**src/rtl/decim_pkg.sv**
```systemverilog
// Shared types and default constants for the decimation scheduler.
package decim_pkg;
  localparam int DEF_NUM_CH          = 4;
  localparam int DEF_DATA_BITS       = 17;
  localparam int DEF_DECIMATION_NUM  = 32;
  localparam int DEF_DECIMATION_BITS = 5;

  typedef enum logic [1:0] {IDLE, RUN, DRAIN} state_t;
  typedef logic [DEF_DECIMATION_BITS-1:0] phase_t;
endpackage

```
**src/rtl/decim_sched_rr_arbiter.sv**
```systemverilog
// One-hot channel arbiter. DECIM_SCHED_RR_EN selects round-robin from a
// start pointer; otherwise the lowest requesting index wins.
module rr_arbiter #(
  parameter int NUM_CH  = 4
`ifdef DECIM_SCHED_RR_EN
  , parameter int CH_BITS = 2
`endif
) (
  input  logic [NUM_CH-1:0]  i_req,
  input  logic               i_en,
`ifdef DECIM_SCHED_RR_EN
  input  logic [CH_BITS-1:0] i_ptr,
`endif
  output logic [NUM_CH-1:0]  o_grant
);
`ifdef DECIM_SCHED_RR_EN
  logic [CH_BITS-1:0] w_idx;
  logic               w_found;

  always_comb begin
    o_grant = '0;
    w_found = 1'b0;
    w_idx   = '0;
    for (int i = 0; i < NUM_CH; i++) begin
      w_idx = i_ptr + CH_BITS'(i);
      if (i_en && !w_found && i_req[w_idx]) begin
        o_grant[w_idx] = 1'b1;
        w_found        = 1'b1;
      end
    end
  end
`else
  always_comb begin
    o_grant = '0;
    for (int i = NUM_CH - 1; i >= 0; i--) begin
      if (i_en && i_req[i]) begin
        o_grant    = '0;
        o_grant[i] = 1'b1;
      end
    end
  end
`endif
endmodule

```
**src/rtl/decim_sched.sv**
```systemverilog
// Multi-channel decimation scheduler: arbitrates channel samples into one
// decimated output stream. Arbitration mode set by DECIM_SCHED_RR_EN.
module decim_sched
  import decim_pkg::*;
#(
  parameter int NUM_CH          = DEF_NUM_CH,
  parameter int CH_BITS         = $clog2(NUM_CH),
  parameter int DATA_BITS       = DEF_DATA_BITS,
  parameter int DECIMATION_NUM  = DEF_DECIMATION_NUM,
  parameter int DECIMATION_BITS = $clog2(DECIMATION_NUM)
) (
  input  logic                        i_clk,
  input  logic                        i_rst,
  input  logic                        i_enable,
  input  logic [DECIMATION_BITS-1:0]  i_cfg_ratio,
  input  logic [NUM_CH-1:0]           i_ch_valid,
  input  logic [NUM_CH*DATA_BITS-1:0] i_ch_data,
  output logic [NUM_CH-1:0]           o_ch_grant,
  output logic                        o_out_valid,
  output logic [CH_BITS-1:0]          o_out_ch,
  output logic [DATA_BITS-1:0]        o_out_data,
  input  logic                        i_out_ready,
  output logic                        o_busy
);
  state_t                                   r_state;
  logic [DECIMATION_BITS-1:0]               r_ratio;
  logic [NUM_CH-1:0][DECIMATION_BITS-1:0]   r_phase;
  logic                                     r_out_valid;
  logic [CH_BITS-1:0]                       r_out_ch;
  logic [DATA_BITS-1:0]                     r_out_data;

  logic [NUM_CH-1:0]    w_grant;
  logic                 w_en;
  logic                 w_any;
  logic                 w_emit;
  logic [CH_BITS-1:0]   w_gidx;
  logic [DATA_BITS-1:0] w_data;

  // Grant only while running, still enabled, and the output slot can take a sample.
  assign w_en = (r_state == RUN) && i_enable && (!r_out_valid || i_out_ready);

`ifdef DECIM_SCHED_RR_EN
  logic [CH_BITS-1:0] r_ptr;

  rr_arbiter #(.NUM_CH(NUM_CH), .CH_BITS(CH_BITS)) u_arb (
    .i_req(i_ch_valid), .i_en(w_en), .i_ptr(r_ptr), .o_grant(w_grant)
  );

  always_ff @(posedge i_clk or negedge i_rst) begin
    if (!i_rst)                               r_ptr <= '0;
    else if (r_state == IDLE && i_enable)     r_ptr <= '0;
    else if (w_any)
      r_ptr <= (w_gidx == CH_BITS'(NUM_CH - 1)) ? '0 : w_gidx + 1'b1;
  end
`else
  rr_arbiter #(.NUM_CH(NUM_CH)) u_arb (
    .i_req(i_ch_valid), .i_en(w_en), .o_grant(w_grant)
  );
`endif

  always_comb begin
    w_gidx = '0;
    for (int i = 0; i < NUM_CH; i++)
      if (w_grant[i]) w_gidx = CH_BITS'(i);
  end

  assign w_any  = |w_grant;
  assign w_data = i_ch_data[w_gidx*DATA_BITS +: DATA_BITS];
  // Ratio 0 makes ratio-1 all ones, giving the full 2^DECIMATION_BITS wrap.
  assign w_emit = w_any && (r_phase[w_gidx] == r_ratio - 1'b1);

  always_ff @(posedge i_clk or negedge i_rst) begin
    if (!i_rst) begin
      r_state     <= IDLE;
      r_ratio     <= '0;
      r_phase     <= '0;
      r_out_valid <= 1'b0;
      r_out_ch    <= '0;
      r_out_data  <= '0;
    end else begin
      if (r_out_valid && i_out_ready) r_out_valid <= 1'b0;
      case (r_state)
        IDLE: if (i_enable) begin
          r_state <= RUN;
          r_ratio <= i_cfg_ratio;
          r_phase <= '0;
        end
        RUN: if (!i_enable) begin
          r_state <= DRAIN;
        end else if (w_any) begin
          if (w_emit) begin
            r_phase[w_gidx] <= '0;
            r_out_valid     <= 1'b1;
            r_out_ch        <= w_gidx;
            r_out_data      <= w_data;
          end else begin
            r_phase[w_gidx] <= r_phase[w_gidx] + 1'b1;
          end
        end
        DRAIN: if (!r_out_valid) r_state <= IDLE;
        default: r_state <= IDLE;
      endcase
    end
  end

  assign o_ch_grant  = w_grant;
  assign o_out_valid = r_out_valid;
  assign o_out_ch    = r_out_ch;
  assign o_out_data  = r_out_data;
  assign o_busy      = (r_state != IDLE);
endmodule

```
**config.mk**
```make
export PLATFORM = asap7
export DESIGN_NAME = decim_sched
export DESIGN_NICKNAME = d
export VERILOG_FILES = /design/src/rtl/decim_pkg.sv /design/src/rtl/decim_sched_rr_arbiter.sv /design/src/rtl/decim_sched.sv
export SDC_FILE = /design/constraint.sdc
export NUM_CORES = 1
export LEC_CHECK = 0
export ABC_CLOCK_PERIOD_IN_PS = 520
export BUFFER_PORTS_ARGS = -buffer_cell BUFx2_ASAP7_75t_R
export CORE_MARGIN = 1.2
export CORE_UTILIZATION = 57
export CORNER = BC
export DETAILED_ROUTE_END_ITERATION = 16
export GPL_TIMING_DRIVEN = 1
export HOLD_SLACK_MARGIN = 15.0
export PLACE_DENSITY = 0.87
export SETUP_SLACK_MARGIN = 40.0
export SLEW_MARGIN = 40
export SYNTH_ARGS = -nofsm -noshare
export SYNTH_HDL_FRONTEND = slang
export SYNTH_HIERARCHICAL = 1
export SYNTH_MINIMUM_KEEP_SIZE = 0
export SYNTH_SLANG_ARGS = --single-unit
```
**constraint.sdc**
```tcl
# times in ps, capacitances in fF
create_clock -name i_clk -period 520 [get_ports i_clk]
set_input_delay 78 -clock i_clk [delete_from_list [all_inputs] [get_ports i_clk]]
set_output_delay 78 -clock i_clk [all_outputs]
set_load 2 [all_outputs]
```
# ---- After elaboration in Yosys (flattened, before gate mapping)
# Cells that the tools add are included.
dict set report totals {
  register_bits 47
  input_bits 81
  out_inout_bits 25
  word_cells 70
}
dict set report classes {
  n_addsub 2
  multipliers 1
  n_lt_le_gt_ge 2
  n_eq_ne 8
  n_shift 1
  n_mux 26
  n_bitwise 2
  reduce_logical 19
}
# operator count
set ops {}
lappend ops {{$mux W20} 4}
lappend ops {{$shiftx A68 B8 Y17} 1}
lappend ops {{$pmux W20 S2} 1}
lappend ops {{$and A20 B20 Y20} 1}
lappend ops {{$bwmux W20} 1}
lappend ops {{$not A20 Y20} 1}
lappend ops {{$mux W4} 4}
lappend ops {{$bmux W5 S2} 1}
lappend ops {{$demux W5 S2} 1}
lappend ops {{$mux W2} 5}
lappend ops {{$mux W5} 2}
lappend ops {{$ne A2 B2 Y1 const B} 5}
lappend ops {{$logic_and A1 B1 Y1} 9}
lappend ops {{$reduce_and A4 Y1} 2}
lappend ops {{$mul A2 B5 Y7 const B} 1}
lappend ops {{$mux W1} 6}
lappend ops {{$pmux W2 S3} 1}
lappend ops {{$add A5 B1 Y5 const B} 1}
lappend ops {{$eq A5 B5 Y1} 1}
lappend ops {{$sub A5 B1 Y5 const B} 1}
lappend ops {{$reduce_bool A2 Y1} 2}
lappend ops {{$reduce_or A4 Y1} 1}
lappend ops {{$lt A2 B3 Y1 const B} 1}
lappend ops {{$reduce_and A3 Y1} 1}
lappend ops {{other kinds (7)} 7}

# ---- Depth between registers and ports, before layout
# Gate-level depths: netlist of run 1.
dict set report logic_depth {
  depth_word 21
  ltp_mapped 13
  depth_no_buf 10
}

# ---- Modules after synthesis
# The synthesis of run 1 kept the hierarchy.
# mod instances cells_each area_per_inst_um2 seq_area_each_um2
set by_module_without_submodules {}
lappend by_module_without_submodules {decim_sched 1 324 44.936 17.817}
lappend by_module_without_submodules {rr_arbiter 1 7 0.744 0.000}

# ---- Worst setup path after synthesis of run 1
# Ideal clock, no wire load.
dict set report synth_path {
  path_type {input to register}
  from {input port i_enable}
  to {register r_out_ch[0] (netlist: o_out_ch[0])}
  setup_ps 5.2
  arrival_time_ps 357.4
  required_ps 514.8
  slack_ps 157.4
  stages 13
  path_buffers 3
  cell_sequence {AND2x2 > OA211x2 > AND3x1 > BUFx6f > NAND2x1 > OA211x2 > OR2x2 > AO22x1 > OR4x2 > OR2x2 > BUFx6f > BUFx12f > OA21x2}
}
dict set report synth_between {
  elab_chain_len 14
  elab_cells_between_ends 19
  cone_classes {eq/ne: 1; mux: 9; reduce/logical: 9}
}
# item line_no
set synth_lines {}
lappend synth_lines {{start: declaration} decim_sched.sv:14} ;# input logic i_enable,
lappend synth_lines {{$logic_and A1 B1 Y1 (*) (2 in a row)} decim_sched.sv:40} ;# assign w_en = (r_state == RUN) && i_enable && (!r_out_valid || i_out_ready);
lappend synth_lines {{via w_en} decim_sched.sv:33} ;# logic w_en;
lappend synth_lines {{$logic_and A1 B1 Y1} decim_sched_rr_arbiter.sv:36} ;# if (i_en && i_req[i]) begin
lappend synth_lines {{$mux W4 (2 in a row)} decim_sched_rr_arbiter.sv:36}
lappend synth_lines {{$mux W4 (*)} decim_sched_rr_arbiter.sv:36}
lappend synth_lines {{via o_ch_grant[1]} decim_sched.sv:18} ;# output logic [NUM_CH-1:0] o_ch_grant,
lappend synth_lines {{$mux W1} decim_sched.sv:64} ;# if (w_grant[i]) w_gidx = CH_BITS'(i);
lappend synth_lines {{$mux W2 (2 in a row)} decim_sched.sv:64}
lappend synth_lines {{$bmux W5 S2} decim_sched.sv:70} ;# assign w_emit = w_any && (r_phase[w_gidx] == r_ratio - 1'b1);
lappend synth_lines {{$mux W5 (implied by the code)} decim_sched.sv:70}
lappend synth_lines {{$eq A5 B5 Y1} decim_sched.sv:70}
lappend synth_lines {{$logic_and A1 B1 Y1} decim_sched.sv:70}
lappend synth_lines {{$reduce_and A4 Y1 (no source line)} --}
lappend synth_lines {{end signal: assignment} decim_sched.sv:94} ;# r_out_ch <= w_gidx;
lappend synth_lines {{end: declaration} decim_sched.sv:29} ;# logic [CH_BITS-1:0] r_out_ch;
# Mark *: on every way through the listed nets, which the timed path passes. The rest lies on a longest branch. The select of a mux whose other input is x is not followed.
# A chain may end at the register's enable or synchronous reset.

# ---- Worst setup path after layout of run 1
dict set report layout_path {
  from {register r_state[1]}
  to {register r_out_data[13] (netlist: o_out_data[13])}
}
dict set report layout_between {
  elab_chain_len 15
  elab_cells_between_ends 22
  cone_classes {mul: 1; eq/ne: 2; shift: 1; mux: 9; reduce/logical: 9}
}
# item line_no
set layout_lines {}
lappend layout_lines {{start: declaration} decim_sched.sv:25} ;# state_t r_state;
lappend layout_lines {{start signal: assignment} decim_sched.sv:74} ;# r_state <= IDLE;
lappend layout_lines {{start signal: assignment} decim_sched.sv:84} ;# r_state <= RUN;
lappend layout_lines {{start signal: assignment} decim_sched.sv:89} ;# r_state <= DRAIN;
lappend layout_lines {{$eq A2 B1 Y1 (*)} decim_sched.sv:40}
lappend layout_lines {{$logic_and A1 B1 Y1 (*) (2 in a row)} decim_sched.sv:40}
lappend layout_lines {{via w_en} decim_sched.sv:33}
lappend layout_lines {{$logic_and A1 B1 Y1} decim_sched_rr_arbiter.sv:36}
lappend layout_lines {{$mux W4 (2 in a row)} decim_sched_rr_arbiter.sv:36}
lappend layout_lines {{$mux W4 (*)} decim_sched_rr_arbiter.sv:36}
lappend layout_lines {{parallel branches: the longest is 8 deep, another holds $mul A2 B5 Y7} --}
lappend layout_lines {{end signal: assignment} decim_sched.sv:95} ;# r_out_data <= w_data;
lappend layout_lines {{end: declaration} decim_sched.sv:30} ;# logic [DATA_BITS-1:0] r_out_data;
# Mark *: on every way through the listed nets, which the timed path passes. The select of a mux whose other input is x is not followed.

==> results_dict.tcl, run 1 <==
set metrics [dict create \
    track_usage 0.0978 \
    cpMaxStageDelayCell "DFFASRHQNx1" \
    finalCriticalPeriod_ps 398 \
    r2r-start "r_state[1]" \
    hp-class "in -> reg" \
    finClkSkew_ps 5.75 \
    postRouteAntennaNets 0 \
    ctsHtreeMaxLevel 2 \
    die_area_um2 129 \
    wl_per_cell_um 1.92 \
    max-vdd-ir-drop_v 0.00145 \
    vias 3630 \
    period_share 0.766 \
    p_int_w 0.000178 \
    worstSetupPathType "reg -> reg" \
    die_h_um 11.4 \
    power_switching_w 0.0000980 \
    worstMarginPinSlew_ps 160 \
    required_ps 550 \
    rows 32 \
    grt_pass1_wl_mm 1.61 \
    hpwl_um 802 \
    power_density_mw_per_mm2 4900 \
    pin_count 106 \
    ys_seq_area_frac 0.390 \
    critical_path.top_delay_family "simple AND/OR/NAND/NOR gates" \
    gp_congestion 0.540 \
    setup_viol 0 \
    seq_area_um2 17.8 \
    drv_cap 0 \
    cts-resized-gates 0 \
    start_util 0.593 \
    fin_nets 554 \
    clk_pin_slew_ps 35 \
    grt_pass1_vias 3443 \
    wl_m2_um 350 \
    syn_avg_cell_area_um2 0.138 \
    synthCells 331 \
    numPortBuffers 105 \
    path_cells "AND2x2 -> OA211x2 -> AND5x2 -> NOR2x2 -> OA211x2 -> AO221x2 -> XNOR2x1 -> OR5x1 -> BUFx3 -> NAND2x1 -> OA21x2" \
    status "finished clean" \
    ys_async_sr_fraction 1.00 \
    multi_input_comb_area_um2 24.1 \
    dr_wl_m4_um 133 \
    final.setup.tns_ps 0 \
    arrival_ps 428 \
    p_comb_frac 0.332 \
    routed.top_layer "M5" \
    n_fill_cell 415 \
    cp_common_cell "OA211x2" \
    crit_buf_inv 1 \
    swShare 0.356 \
    core_area_um2 77.0 \
    yosys_register_bits 47 \
    worst-path-stages 11 \
    die_x_um 11.4 \
    root_buffer "BUFx2" \
    reg2regPathDepth 11 \
    cp-startpoint "r_state[1]" \
    vias_per_cell 6.75 \
    cp-end-kind "flip-flop" \
    cts.hold.buffers_added 0 \
    antenna_cells 0 \
    final_area_um2 56.2 \
    yosysWarnings 33 \
    power_w 0.000276 \
    clock_latency_ps 44 \
    dr.pass1.iters 3 \
    clock_path_buffers 2 \
    hp-start "i_out_ready" \
    drive_above_1_share 0.451 \
    slew_viol_final 0 \
    synthFlopType "DFFASRHQNx1" \
    wl_mm 1.04 \
    wl_m3_um 480 \
    max_freq_mhz 2510 \
    hold_viol 0 \
    drc 0 \
    slew_headroom 0.500 \
    power_frac_seq 0.435 \
    hold_path_depth 2 \
    synthDistinctLibCells 36 \
    placed_cell_area_um2 55.7 \
    pwr-share-clk 0.234 \
    critPathLaunchType "flip-flop" \
    leakagePower_nw 32.0 \
    areaGrowthSynthToFinish_pct 23.1 \
    syn-cell-area_um2 45.7 \
    cts_setup_buffers 0 \
    clock-sinks 47 \
    grt-ovfl-total 0 \
    drtIter0Drc 59 \
    cp_slowest_stage_delay_ps 56 \
    cts_buffers 5 \
    rsz0062_at_grt "no" \
    cts_tree "built" \
    grt_max_degree 48 \
    critPathMaxFanout 22 \
]
## Yosys cell counts, types with 2 or more instances
cell | count | area [µm²]
AO21x1 | 30 | 2.62
OAI22x1 | 10 | 1.46
OR2x2 | 5 | 0.437
NAND2x1 | 29 | 2.54
OA211x2 | 5 | 0.583
OAI21x1 | 7 | 0.816
DFFASRHQNx1 | 47 | 17.8
AND2x2 | 26 | 2.27
AND3x1 | 5 | 0.437
NAND3x1 | 3 | 0.481
BUFx6f | 3 | 0.437
BUFx3 | 2 | 0.175
OA22x2 | 10 | 1.46
AO22x1 | 21 | 2.76
INVx2 | 2 | 0.117
AND4x1 | 2 | 0.204
XNOR2x2 | 6 | 0.962
NOR2x1 | 10 | 0.875
OA21x2 | 31 | 3.16
BUFx2 | 13 | 0.948
OR3x1 | 3 | 0.262
XOR2x2 | 7 | 1.12
INVx1 | 41 | 1.79
## layout by cell type (no fill, tap or decap), types with 3 or more instances in the layout
cell type	Yosys	routed
OAI22x1	10	10
NAND3x1	3	3
DFFASRHQNx1	47	47
NAND2x1	29	29
OAI21x1	7	7
AO22x1	21	21
BUFx2	13	110
INVx1	41	41
XNOR2x2	6	6
NOR2x1	10	10
OA22x2	10	10
AND2x2	26	26
OR2x2	5	5
TIEHIx1	1	47
OA211x2	5	5
BUFx3	2	3
AO21x1	30	30
OA21x2	31	31
AND3x1	5	5
OR3x1	3	3
XOR2x2	7	7
## path summary, 6_finish.rpt
kind | endpoint | slack [ps]
setup / recovery | o_out_data[13] | 122
hold / removal | o_out_valid | 37
setup reg to reg | o_out_data[13] | 122
hold reg to reg | r_phase[19] | 39
max in group asynchronous | r_state[0] | 424
min in group asynchronous | o_out_data[8] | 58
## routing by layer
metal | global-route usage | vias up
M6 | 0 | 0
M1 | - | 1365
M5 | 0.0470 | 0
M7 | 0 | -
M2 | 0.217 | 1917
M4 | 0.0244 | 69
M3 | 0.192 | 279
## metrics by stage
stage | hold slack [ps] | setup slack (ps) | util | std cells
6_report | 37.1 | 122 | 0.731 | 538
5_1_grt | 34.4 | 111 | 0.731 | 538
4_1_cts | 37.2 | 128 | 0.731 | 538
3_5_place_dp | 38.8 | 92.3 | 0.723 | 530
3_3_place_gp | 38.6 | 96.1 | 0.723 | 530
2_1_floorplan | 37.3 | 157 | - | 377
## flip-flops by register name (all words and copies together), names as in the netlist
signal and count:
o_out_data 17, o_out_ch 2, o_out_valid 1, r_ratio 5, r_state 2, r_phase 20
## kinds of logic (layout without fill, tap and decap cells)
group | count (synthesis) | after routing | share of synthesized area
xor gates and xnor gates | 14 | 14 | 0.0495
other | 1 | 47 | 0.000958
AOI/OAI and AO/OA | 117 | 117 | 0.291
buffers and inverters | 62 | 159 | 0.0817
and+or+nand+nor | 90 | 90 | 0.186
DFF | 47 | 47 | 0.390
## layout make-up
| type | instances | area share |
|---|---|---|
| clock buffers | 5 | 0.00648 |
| inverters | 43 | 0.0340 |
| flip-flops and latches | 47 | 0.317 |
| well taps | 64 | 0.0332 |
| tie cells | 47 | 0.0365 |
| multi-input cells | 221 | 0.428 |
| repair buffers | 108 | 0.141 |
| clock inverters | 3 | 0.00415 |
## power by group through the flow
stage / Sequential, W / Clock, W / Combinational, W
2_1_floorplan: 0.000121 / 0 / 0.0000668
3_3_place_gp: 0.000123 / 0 / 0.0000899
3_5_place_dp: 0.000123 / 0 / 0.0000909
4_1_cts: 0.000120 / 0.0000641 / 0.0000913
5_1_grt: 0.000121 / 0.0000681 / 0.0000954
6_report: 0.000120 / 0.0000644 / 0.0000914
Power figures use the tool's default switching activity.
==> run 2, diff against run 1 <==
Settings changed: ABC_CLOCK_PERIOD_IN_PS 520 to 380, CORE_UTILIZATION 57 to 53, PLACE_DENSITY 0.87 to 0.82.
Clock period 520 ps to 380 ps, I/O delays scaled along.
==> run 2 against run 1 <==
  * Critical path depth did not move
  * Clock-buffer cell count rose by 2
  * Worst setup slack got worse by 72 ps
  * Worst hold slack got worse by 16 ps
  * Via count rose by 0.72%
  * Sequential power rose by 37%
  * Flip-flop and latch count did not move
  * Critical path type unchanged
  * Global-route usage fell by 0.19 points
  * Largest cell class unchanged
  * First-iteration DRC count rose by 53%
  * Non-clock buffer count rose by 10
==> results_dict.tcl, run 2 (synthesis results as in run 1) <==
set metrics [dict create \
    pwr-share-clk 0.270 \
    wl_mm 1.08 \
    n_fill_cell 442 \
    track_usage 0.0959 \
    rows 33 \
    max_freq_mhz 3030 \
    drv_cap 0 \
    path_cells "INVx1 -> OA211x2 -> AND4x2 -> NOR2x2 -> OA211x2 -> AO221x2 -> XNOR2x1 -> OR5x1 -> BUFx10 -> NAND2x1 -> OA21x2" \
    dr_wl_m4_um 126 \
    clock_latency_ps 41 \
    drc 0 \
    period_share 0.869 \
    placed_cell_area_um2 56.2 \
    slew_headroom 0.457 \
    hold_viol 0 \
    pin_count 106 \
    numPortBuffers 105 \
    drive_above_1_share 0.465 \
    finalCriticalPeriod_ps 330 \
    critPathMaxFanout 20 \
    hpwl_um 835 \
    r2r_slack_ps 50 \
    antenna_cells 0 \
    core_area_um2 82.3 \
    hp-class "in -> reg" \
    power_switching_w 0.000130 \
    max-vdd-ir-drop_v 0.00240 \
    drtIter0Drc 90 \
    cts_tree "built" \
    slew_viol_final 0 \
    critPathLaunchType "flip-flop" \
    cp-end-kind "flip-flop" \
    vias 3656 \
    clk_pin_slew_ps 31 \
    largest_reg_flops 20 \
    swShare 0.324 \
    dp_cells 537 \
    start_util 0.555 \
    fin_nets 564 \
    wl_m3_um 505 \
    grt_pass1_vias 3509 \
    wl_per_cell_um 1.96 \
    arrival_ps 359 \
    root_buffer "BUFx2" \
    status "finished clean" \
    vias_per_cell 6.65 \
    worstSetupPathType "reg -> reg" \
    regMostFlops "r_phase" \
    required_ps 409 \
    finClkSkew_ps 4.01 \
    power_density_mw_per_mm2 6940 \
    cp_slowest_stage_delay_ps 49 \
    holdWs_ps 20.6 \
    wl_m2_um 378 \
    leakagePower_nw 34.2 \
    power_frac_seq 0.408 \
    die_area_um2 136 \
    worstMarginPinSlew_ps 174 \
    setup_viol 0 \
    p_comb_frac 0.322 \
    clock_path_buffers 2 \
    rsz0062_at_grt "no" \
    stdcell_count 550 \
    utilization 0.703 \
    die_h_um 11.7 \
    p_int_w 0.000271 \
    crit_buf_inv 2 \
    postRouteAntennaNets 0 \
    layout_common_cells "BUFx2 (110), DFFASRHQNx1 (47), TIEHIx1 (47), INVx1 (41), OA21x2 (31)" \
    cp_common_cell "OA211x2" \
    grt-ovfl-total 0 \
    cts.hold.buffers_added 0 \
    cpMaxStageDelayCell "DFFASRHQNx1" \
    layout_commonest_cell "BUFx2" \
    grt_pass1_wl_mm 1.70 \
    dr.pass1.iters 4 \
    grt_max_degree 48 \
    final_area_um2 57.8 \
    critical_path.top_delay_family "compound AO/OA/AOI/OAI gates" \
    cts_buffers 5 \
    die_x_um 11.7 \
    gp_congestion 0.586 \
    ctsHtreeMaxLevel 2 \
    areaGrowthSynthToFinish_pct 26.6 \
    clock-sinks 47 \
    final.setup.tns_ps 0 \
]
-- run 2: cell count changes in the layout (fill, tap and decap cells not counted) --
cell    previous run  this run
AND3x4             0         1
BUFx3              3        11
INVx4              1         0
OR2x2              5         4
AND2x4             0         1
AND3x1             5         4
AND2x2            26        25
OR2x4              0         1
BUFx10             0         1
BUFx6f             0         1
BUFx8              0         1
BUFx12             0         1
INVx3              2         1
-- run 2: power by group through the flow --
stage                     Combinational, W  Sequential, W  Clock [W]
after CTS                         0.000128       0.000164   0.000110
after floorplan                  0.0000916       0.000165          0
final                             0.000129       0.000164   0.000108
after detailed placement          0.000126       0.000168          0
after global routing              0.000135       0.000164   0.000115
after global placement            0.000124       0.000168          0
-- run 2: final cells by class --
type,instances,area (µm²),area share
clock buffers,7,0.773,0.0134
clock inverters,1,0.0729,0.00126
inverters,43,1.91,0.0330
multi-input cells,221,24.3,0.420
flip-flops and latches,47,17.8,0.308
well taps,66,1.92,0.0333
tie cells,47,2.06,0.0356
repair buffers,118,8.97,0.155
-- run 2: final timing paths --
check | startpoint | end | depth (start not counted)
max | r_state[0] | o_out_data[2] | 11
min | i_out_ready | o_out_valid | 2
max reg2reg | r_state[0] | o_out_data[2] | 11
min reg2reg | r_phase[17] | r_phase[17] | 1
max in group asynchronous | i_rst | r_ratio[1] | 1
min in group asynchronous | i_rst | o_out_data[0] | 1
-- run 2: timing repair --
| action | in CTS | in global routing |
|---|---|---|
| setup buffers | 2 | 3 |
| gates resized for setup | 1 | 7 |
| gates cloned | 0 | 0 |
| endpoints found under the hold margin | 0 | 0 |
| endpoints found under the setup margin | 21 | 21 |
-- run 2: worst register-to-register path: stages (launching register included) --
cell	delay, ps
DFFASRHQNx1	49
INVx1	17
OA211x2	28
AND4x2	32
NOR2x2	14
OA211x2	33
AO221x2	34
XNOR2x1	20
OR5x1	35
BUFx10	23
NAND2x1	17
OA21x2	17
-- run 2: metrics by stage --
stage / power, W / setup WS, ps
after global routing: 0.000414 / 40.4
after floorplan: 0.000257 / 39.9
after global placement: 0.000293 / 18.0
after detailed placement: 0.000294 / 14.3
after CTS: 0.000401 / 42.8
final: 0.000401 / 49.6
-- run 2: metal layers --
metal,vias to the layer above,global-route usage
M1,1385,-
M2,1922,0.227
M3,278,0.180
M4,69,0.0244
M5,2,0.0401
M6,0,0
M7,-,0
